[config.mk]
export PLATFORM = ihp-sg13g2
export DESIGN_NAME = ifetch_unit
export DESIGN_NICKNAME = d
export VERILOG_FILES = /design/src/rtl/ifetch_unit.sv
export SDC_FILE = /design/constraint.sdc
export NUM_CORES = 1
export LEC_CHECK = 0
export BUFFER_PORTS_ARGS = -buffer_cell sg13g2_buf_2
export CORE_MARGIN = 22
export CORE_UTILIZATION = 37
export CTS_BUF_LIST = sg13g2_buf_4
export DETAILED_ROUTE_END_ITERATION = 8
export HOLD_SLACK_MARGIN = 0.02
export PLACE_DENSITY = 0.65
export SLEW_MARGIN = 20
export SYNTH_ARGS = -nofsm -noshare
export SYNTH_HDL_FRONTEND = slang
export SYNTH_SLANG_ARGS = --single-unit
[constraint.sdc]
create_clock -name clk -period 1.4 [get_ports clk]
set_clock_uncertainty 0.1 [all_clocks]
set_input_delay 0.14 -clock clk [delete_from_list [all_inputs] [get_ports clk]]
set_output_delay 0.14 -clock clk [all_outputs]
set_load 0.02 [all_outputs]
[src/rtl/ifetch_unit.sv]
// Instruction-fetch sequencer: owns the PC, reads the combinational Imem and
// buffers fetched words in a 2-entry queue with a valid/ready handshake to decode.
module ifetch_unit #(
  parameter logic [31:0] RESET_PC   = 32'h0000_0000,
  parameter int unsigned IMEM_WORDS = 64
) (
  input  logic        clk,
  input  logic        reset,
  input  logic        start,
  input  logic        halt,
  input  logic        redirect_valid,
  input  logic [31:0] redirect_pc,
  output logic [31:0] imem_addr,
  input  logic [31:0] imem_data,
  output logic        inst_valid,
  input  logic        inst_ready,
  output logic [31:0] inst_out,
  output logic [31:0] inst_pc,
  output logic        running,
  output logic        fault
);

  typedef enum logic [1:0] {IDLE, RUN, HALTED, FAULT} state_e;

  // 34 bits so that IMEM_WORDS = 2^30 (the full 4 GiB space) compares correctly
  localparam logic [33:0] IMEM_BYTES = {IMEM_WORDS, 2'b00};

  state_e      state_q, state_d;
  logic        running_q, fault_q;
  logic [31:0] pc_q;
  logic [1:0]  count_q;
  logic [31:0] word_q [2];
  logic [31:0] wpc_q  [2];

  logic in_range, fetch_ok, pop, push, wr_sel;
  logic unused_rpc_lo;

  assign unused_rpc_lo = ^redirect_pc[1:0];

  assign in_range = ({2'b00, pc_q} < IMEM_BYTES);
  assign fetch_ok = (state_q == RUN) && !redirect_valid && !halt;
  assign pop      = inst_valid && inst_ready && !redirect_valid;
  assign push     = fetch_ok && in_range && ((count_q != 2'd2) || pop);
  // Tail slot after any same-cycle pop has shifted the head out
  assign wr_sel   = (count_q == 2'd2) || ((count_q == 2'd1) && !pop);

  always_comb begin
    state_d = state_q;
    if (redirect_valid) begin
      if (state_q == FAULT) state_d = RUN;
    end else if (halt) begin
      if (state_q == RUN) state_d = HALTED;
    end else if (state_q == RUN) begin
      if (!in_range) state_d = FAULT;
    end else if (start && (state_q == IDLE || state_q == HALTED)) begin
      state_d = RUN;
    end
  end

  always_ff @(posedge clk) begin
    if (reset) begin
      state_q   <= IDLE;
      running_q <= 1'b0;
      fault_q   <= 1'b0;
    end else begin
      state_q   <= state_d;
      running_q <= (state_d == RUN);
      fault_q   <= (state_d == FAULT);
    end
  end

  always_ff @(posedge clk) begin
    if (reset) begin
      pc_q    <= RESET_PC;
      count_q <= 2'd0;
    end else if (redirect_valid) begin
      pc_q    <= {redirect_pc[31:2], 2'b00};
      count_q <= 2'd0;
    end else begin
      if (push) pc_q <= pc_q + 32'd4;
      case ({push, pop})
        2'b10:   count_q <= count_q + 2'd1;
        2'b01:   count_q <= count_q - 2'd1;
        default: count_q <= count_q;
      endcase
    end
  end

  // Queue payload carries no reset; validity is tracked solely by count_q
  always_ff @(posedge clk) begin
    if (pop) begin
      word_q[0] <= word_q[1];
      wpc_q[0]  <= wpc_q[1];
    end
    if (push) begin
      word_q[wr_sel] <= imem_data;
      wpc_q[wr_sel]  <= pc_q;
    end
  end

  assign imem_addr  = pc_q;
  assign inst_valid = (count_q != 2'd0);
  assign inst_out   = inst_valid ? word_q[0] : 32'd0;
  assign inst_pc    = inst_valid ? wpc_q[0]  : 32'd0;
  assign running    = running_q;
  assign fault      = fault_q;

endmodule
==> PnR_summary.wiki, run 1 <==
{| class="wikitable"
! Metric !! Value
|-
| Count of distinct cell types in the synthesized netlist || 32
|-
| Cell row count || 50
|-
| CTS clk-pin slew, worst paths || 0.04 ns
|-
| Yosys warnings || 1
|-
| Share of the clock period used by the worst path after layout || 108%
|-
| Part of the Yosys area used for sequential elements || about three fifths
|-
| Total power after layout || 9220 µW
|-
| Initial Util || 37.4%
|-
| Total number of vias || 5656
|-
| Overall global routing resource usage || 6.63%
|-
| Pre-Repair DR Iteration Count || 4
|-
| Clock period minus worst slack || 1.51 ns
|-
| Area occupied by multi-input gates || between 0.005 and 0.006 mm²
|-
| Average detailed-routed wire length per instance || around 24 µm
|-
| Filler instances || roughly 1800
|-
| Number of nets with antenna violations after detailed routing || 0
|-
| Mapped cell area || around 0.013 mm²
|-
| Max-slew violation count || 0
|-
| Wirelength, routed || between 20000 and 30000 µm
|-
| Sink Count || 160
|-
| Area taken by flip-flops and latches || 0.00786 mm²
|-
| Avg Synthesized Cell Area || 20.9 µm²
|-
| Clk Latency, worst-skew pair || between 0.3 and 0.4 ns
|-
| Highest ir drop seen on vdd || 11000 µV
|-
| Syn-to-layout area delta || 50.1%
|-
| Total setup violations reported at the end of the flow || ~120
|-
| Count of mapped cells out of synthesis || ~640
|-
| Maximum number of pins on one net before global-route repair || 17
|-
| Critical path's slowest cell || dfrbpq_2
|-
| Global-route congestion overflow total || 0
|-
| Setup slack of the critical path after layout || -0.113 ns
|-
| Horiz. Die Dim || 234 µm
|-
| Setup TNS || -6.78 ns
|-
| # Max-Cap Violations || 0
|-
| Startpoint Class || flip-flop
|-
| Peak fanout along the critical path || 6
|-
| Die area || 0.0550 mm²
|-
| Master cell of the clock root buffer || buf_4
|-
| Power density over the cells || 458 mW/mm²
|-
| Average vias per placed instance || 4.83
|-
| Relative slew margins || 90.3%
|-
| Worst Setup Slack post-DPL || -0.202 ns
|-
| Number of cell instances on the worst register-to-register path || 9
|-
| Actual transition at the worst max-transition pin || 0.244 ns
|-
| First-pass GRT wire length || 42000 µm
|-
| Port-buffer cells || 162
|-
| Num ports || roughly 170
|-
| Number of DRC markers in iteration 0 || 194
|-
| Height of the die || between 200 and 250 µm
|-
| Largest stage delay, worst path || 0.19 ns
|-
| Result of the run || finished, violations left
|-
| Initial antenna violation count || 0
|-
| Max Freq || 661 MHz
|-
| Category of the worst setup path capture point || flip-flop
|-
| Maximum level of the CTS H-tree || 5
|-
| Final core occ || 56.1%
|-
| RSZ-0062 raised after global routing || true
|-
| Post-layout net count || 1239
|-
| Cell-by-cell listing of the critical path || nor4_2 > nand4_1 > nor4_2 > buf_2 > buf_2 > buf_8 > buf_1 > mux2_1 > a21oi_1
|-
| Number of endpoints with negative hold slack in the final report || 0
|-
| Static leakage || 1.17 µW
|-
| Via count of the first global-routing pass || 6359
|-
| Type of the setup path with the least slack || flip-flop to flip-flop
|-
| Number of max-fanout violations in the final report || 1
|-
| Share of layout cells above drive strength 1 || 28.2%
|-
| Number of antenna diodes || 0
|-
| Flip-flop and latch count after synthesis || 160
|-
| Number of well taps || 0
|-
| Post-DP HPWL || 20200 µm
|-
| Number of instances on the worst hold path || 5
|-
| Worst min path class || primary input to flip-flop
|-
| Violated checks || max-fanout violations, negative setup slack
|-
| Routability cong. || 0.571
|-
| Max clock buf depth || 3
|-
| Data required time at the worst endpoint || approximately 1.6 ns
|-
| CTS tree || done
|-
| Core area || 0.0359 mm²
|-
| Residual DRC count || 0
|-
| Arrival time at the worst endpoint || 1.68 ns
|-
| Number of buffers created by CTS || roughly 50
|}
-- worst max-delay path, delay by kind of cell (launching register included) --
family / cells / cell delay (ns)
simple gates: 3 / 0.51
buf+inv: 4 / 0.38
flops: 1 / 0.19
mux: 1 / 0.16
compound gates: 1 / 0.06
-- cell families (layout without fill, tap and decap cells) --
| kind of cell | count (synthesis) | count (layout) | synth area share [%] |
|---|---|---|---|
| muxes | 118 | 118 | 16.0 |
| other | 2 | 164 | 0.108 |
| and+or+nand+nor | 236 | 236 | 15.6 |
| AOI/OAI and AO/OA | 67 | 67 | 4.65 |
| DFF | 160 | 160 | 58.4 |
| xor gates and xnor gates | 2 | 2 | 0.216 |
| buffers and inverters | 58 | 423 | 5.12 |
-- synthesized netlist by cell type (all sizes together) --
master	n	area, µm²
dfrbpq	160	7840
mux2	118	2140
and2	92	835
nand2	78	570
a21oi	55	499
buf	52	655
nand2b	31	281
nor4	9	152
nor2b	7	67.1
inv	6	32.7
o21ai	6	54.4
or2	6	54.4
a22oi	4	43.4
nor2	4	29.0
nand3	2	18.1
nand4	2	21.8
nor3	2	18.1
xnor2	2	29.0
a21o	1	12.7
a221oi	1	14.5
and3	1	12.7
and4	1	14.5
or4	1	14.5
tiehi	1	7.26
tielo	1	7.26
-- per-stage QoR --
step | hold WS [ns] | cell area (µm²) | cells
floorplan | 0.150 | 14600 | 805
global placement | 0.164 | 16600 | 1024
detailed placement | 0.165 | 16600 | 1024
CTS | 0.0219 | 19100 | 1164
global route | 0.0244 | 20100 | 1170
finish | 0.0604 | 20100 | 1170
-- timing repair --
| action | in CTS | in global routing |
|---|---|---|
| setup buffers | 19 | 7 |
| hold buffers | 69 | 0 |
| gates resized for setup | 64 | 94 |
| endpoints found under the hold margin | 100 | 0 |
| setup endpoints to repair | 191 | 192 |
| pin swaps | 8 | 3 |
-- cell usage in the layout, fill, tap and decap left out --
cell type / Yosys / routed
nand4_1: 2 / 2
buf_1: 31 / 69
inv_1: 6 / 9
or2_1: 6 / 6
o21ai_1: 6 / 6
nor2_1: 4 / 4
mux2_1: 118 / 118
buf_16: 4 / 14
a21o_1: 1 / 1
or4_1: 1 / 1
a21oi_1: 55 / 29
a21oi_2: 0 / 26
nand3_1: 2 / 2
dfrbpq_2: 0 / 11
nand2_2: 1 / 2
and4_1: 1 / 1
buf_4: 4 / 59
nor3_2: 0 / 1
dfrbpq_1: 160 / 149
nor2b_1: 6 / 6
nand2_1: 77 / 76
tielo: 1 / 4
and2_1: 92 / 88
nor2b_2: 1 / 1
nor3_1: 2 / 1
and3_1: 1 / 1
dlygate4sd3_1: 0 / 69
nor4_2: 5 / 9
buf_8: 5 / 69
a221oi_1: 1 / 1
tiehi: 1 / 160
and2_2: 0 / 4
buf_2: 8 / 134
xnor2_1: 2 / 2
a22oi_1: 4 / 4
nand2b_1: 31 / 31
-- flip-flops by register name, summed over array words and instances (netlist names) --
register   cells
fault          1
imem_addr     30
state_q        2
count_q        2
running        1
wpc_q         60
word_q        64
-- metal layers --
layer   wire, µm  GRT usage (%)  vias to the layer above
Metal1         -              -                     3163
Metal2     15300           15.9                     2456
Metal3     12400           11.1                       37
Metal4       200              0                        0
Metal5         0              0                        -
-- worst paths after layout --
path	from	to	slack (ns)
max	imem_addr[10]	imem_addr[7]	-0.11
min	redirect_valid	imem_addr[8]	0.06
max reg2reg	imem_addr[10]	imem_addr[7]	-0.11
min reg2reg	wpc_q[1][26]	wpc_q[1][26]	0.17
-- where the power goes --
| group | switching [µW] | internal [µW] |
|---|---|---|
| Sequential | 35.1 | 6260 |
| Combinational | 229 | 270 |
| Clock | 1140 | 1280 |
-- area by class of cell --
class	count	area share, %
multi-input combinational	423	25.2
clock inverter	3	0.0811
inverter	6	0.162
clock buffer	49	3.53
tie	164	5.91
timing repair buffer	365	26.1
sequential	160	39.0
Power figures use the tool's default switching activity.
==> run 2: changes to the inputs <==
--- a/config.mk
+++ b/config.mk
@@ -6,12 +6,14 @@
 export NUM_CORES = 1
 export LEC_CHECK = 0
 export BUFFER_PORTS_ARGS = -buffer_cell sg13g2_buf_2
-export CORE_MARGIN = 22
+export CORE_ASPECT_RATIO = 1.1
+export CORE_MARGIN = 24
 export CORE_UTILIZATION = 37
 export CTS_BUF_LIST = sg13g2_buf_4
 export DETAILED_ROUTE_END_ITERATION = 8
 export HOLD_SLACK_MARGIN = 0.02
 export PLACE_DENSITY = 0.65
+export REMOVE_ABC_BUFFERS = 1
 export SLEW_MARGIN = 20
 export SYNTH_ARGS = -nofsm -noshare
 export SYNTH_HDL_FRONTEND = slang
==> PnR_summary.wiki, run 2 (synthesis gave the netlist of run 1 again) <==
{| class="wikitable"
! Metric !! Value
|-
| Initial Util || 37.6% (+0.27 points)
|-
| Core area || 0.0357 mm² (-0.73%)
|-
| Port-buffer cells || 162 (unchanged)
|-
| Wirelength, routed || 29100 µm (+4.3%)
|-
| Non-filler cells in the finished layout || 1178 (+0.68%)
|-
| Max reg flops || 64 (unchanged)
|-
| Filler instances || 1756 (-4.9%)
|-
| Pre-Repair DR Iteration Count || 4 (unchanged)
|-
| Category of the worst setup path capture point || flip-flop
|-
| Post-layout net count || 1250 (+0.89%)
|-
| Total number of vias || 5760 (+1.8%)
|-
| Actual transition at the worst max-transition pin || 0.210 ns (-0.0344 ns)
|-
| Type of the setup path with the least slack || flip-flop to flip-flop
|-
| Maximum level of the CTS H-tree || 5 (unchanged)
|-
| GR Util Metal2 || 15.9% (-0.042 points)
|-
| Via count of the first global-routing pass || 6273 (-1.4%)
|-
| Clk Latency, worst-skew pair || 0.40 ns (about the same)
|-
| Number of buffers created by CTS || 49 (unchanged)
|-
| GR Util Metal4 || 0% (unchanged)
|-
| Area taken by flip-flops and latches || 0.00784 mm² (-0.18%)
|-
| Final core occ || 58.4% (+2.3 points)
|-
| Global-route congestion overflow total || 0 (unchanged)
|-
| Number of DRC markers in iteration 0 || 223 (+15%)
|-
| Post-DP HPWL || 20600 µm (+1.8%)
|-
| Number of nets with antenna violations after detailed routing || 0 (unchanged)
|-
| CTS tree || done
|-
| Average vias per placed instance || 4.89 (+1.1%)
|-
| Number of endpoints with negative hold slack in the final report || 0 (unchanged)
|-
| Number of instances on the worst hold path || 5 (unchanged)
|-
| Clock period minus worst slack || 1.47 ns (-0.0436 ns)
|-
| Max-slew violation count || 0 (unchanged)
|-
| Highest ir drop seen on vdd || 12200 µV (+10%)
|-
| Die area || 0.0569 mm² (+3.5%)
|-
| Number of antenna diodes || 0 (unchanged)
|-
| Worst min path class || primary input to flip-flop
|-
| Wire length on Metal3 || 13100 µm (+5.4%)
|-
| Most common cell after layout, fill and taps aside || tiehi
|-
| # Max-Cap Violations || 0 (unchanged)
|-
| Arrival time at the worst endpoint || 1.65 ns (-0.03 ns)
|-
| Syn-to-layout area delta || 55.1%
|-
| Share of layout cells above drive strength 1 || 28.2% (about the same)
|-
| Num ports || 169 (unchanged)
|-
| Peak fanout along the critical path || 7 (+1)
|-
| Data required time at the worst endpoint || 1.58 ns (+0.02 ns)
|-
| Max clock buf depth || 3 (unchanged)
|-
| Number of max-fanout violations in the final report || 1 (unchanged)
|-
| RSZ-0062 raised after global routing || true
|-
| First-pass GRT wire length || 42900 µm (+2.2%)
|-
| Wire length on Metal2 || 15800 µm (+3.4%)
|-
| Result of the run || finished, violations left
|-
| Routability cong. || 0.557 (-2.5%)
|-
| Metal3 GRT Util || 10.9% (-0.17 points)
|-
| Number of cell instances on the worst register-to-register path || 7 (-2)
|-
| Master cell of the clock root buffer || buf_4
|-
| Startpoint Class || flip-flop
|-
| Overall global routing resource usage || 6.59% (-0.040 points)
|-
| Height of the die || 248 µm (+5.7%)
|-
| Residual DRC count || 0 (unchanged)
|-
| Setup slack of the critical path after layout || -0.0698 ns (+0.0436 ns)
|-
| Capturing point of the worst reg2reg path || word_q[0][20]
|-
| Area occupied by multi-input gates || 0.00507 mm² (-0.29%)
|-
| Busiest grt layer || Metal2
|-
| Most used cells in the layout excluding fill and tap cells || tiehi (160), dfrbpq_1 (157), buf_2 (129), mux2_1 (118), dlygate4sd3_1 (87)
|-
| Sink Count || 160 (unchanged)
|-
| Metal4 layer wire length in the routed design || 221 µm (+11%)
|-
| Average detailed-routed wire length per instance || 24.7 µm (+3.6%)
|-
| Power density over the cells || 443 mW/mm² (-3.3%)
|-
| Cell row count || 52 (+4.0%)
|-
| Relative slew margins || 91.6% (+1.4 points)
|-
| Max Freq || 680 MHz (+3.0%)
|-
| Initial antenna violation count || 0 (unchanged)
|-
| Beginning of the worst register-to-register path || imem_addr[23]
|-
| Number of well taps || 0 (unchanged)
|-
| Reg with most FFs || word_q
|-
| Maximum number of pins on one net before global-route repair || 17 (unchanged)
|-
| Total setup violations reported at the end of the flow || 99 (-20%)
|-
| Static leakage || 1.13 µW (-2.8%)
|-
| R2R setup slack || -0.07 ns (+0.04 ns)
|-
| Worst hold endpoint || count_q[0]
|-
| # placed instances || 1017 (-0.68%)
|-
| CTS clk-pin slew, worst paths || 0.05 ns (about the same)
|-
| Horiz. Die Dim || 230 µm (-2.1%)
|-
| Violated checks || max-fanout violations, negative setup slack
|-
| Hold Startpoint || redirect_valid
|-
| Share of the clock period used by the worst path after layout || 105% (-3.1 points)
|}
run 2: cell count changes in the layout (fill, tap and decap cells not counted), moves of 3 or more:
cell           previous run  this run
dlygate4sd3_1            69        87
buf_16                   14        26
buf_1                    69        58
and2_1                   88        79
and2_2                    4        13
buf_4                    59        51
dfrbpq_1                149       157
dfrbpq_2                 11         3
buf_2                   134       129
buf_8                    69        74
inv_1                     9         6
nor4_1                    0         3
nor4_2                    9         6
run 2: power by group:
group	internal (µW)	switching, µW
registers	6260	32.7
clock network	1280	1110
logic	296	233
run 2: area by class of cell:
class | instances | area share, %
clock buffers | 49 | 3.42
inverters | 6 | 0.157
multi-input cells | 423 | 24.4
flip-flops and latches | 160 | 37.7
tie cells | 164 | 5.72
repair buffers | 376 | 28.7
run 2: worst max path at each step:
stage	slack [ns]	end	start
4_1_cts	-0.09	word_q[1][1]	imem_addr[30]
3_5_place_dp	-0.16	imem_addr[4]	imem_addr[23]
6_report	-0.07	word_q[0][20]	imem_addr[23]
3_3_place_gp	-0.13	imem_addr[2]	imem_addr[23]
5_1_grt	-0.20	word_q[1][23]	imem_addr[23]
2_1_floorplan	-1.23	word_q[0][0]	imem_addr[10]
run 2: layer usage:
metal,vias to the layer above,share of wire [%]
Metal5,-,0
Metal2,2538,54
Metal4,0,0.76
Metal3,44,45
Metal1,3178,-
run 2: worst max-delay path: stages, from the launching register on:
cell and delay, ns:
dfrbpq_2 0.19, nor4_2 0.16, nand4_1 0.17, nor4_2 0.14, nor2b_2 0.19, buf_8 0.13, buf_8 0.10, mux2_1 0.16
run 2: repair_timing:
item / CTS / global route
gates resized for setup: 97 / 92
pin swaps: 15 / 12
setup buffers: 22 / 7
endpoints found under the hold margin: 100 / 0
endpoints found under the setup margin: 190 / 199
hold buffers: 87 / 0
run 2: metrics by stage:
step	hold WS (ns)	setup slack (ns)	power (µW)	setup TNS, ns	cell area (µm²)
detailed placement	0.165	-0.163	6720	-11.79	16600
finish	0.0819	-0.0698	9210	-4.35	20800
global placement	0.164	-0.126	6720	-8.33	16600
floorplan	0.0927	-1.23	6530	-137.74	13900
global route	0.0602	-0.203	9520	-27.42	20800
CTS	0.0918	-0.0885	9250	-7.99	19900
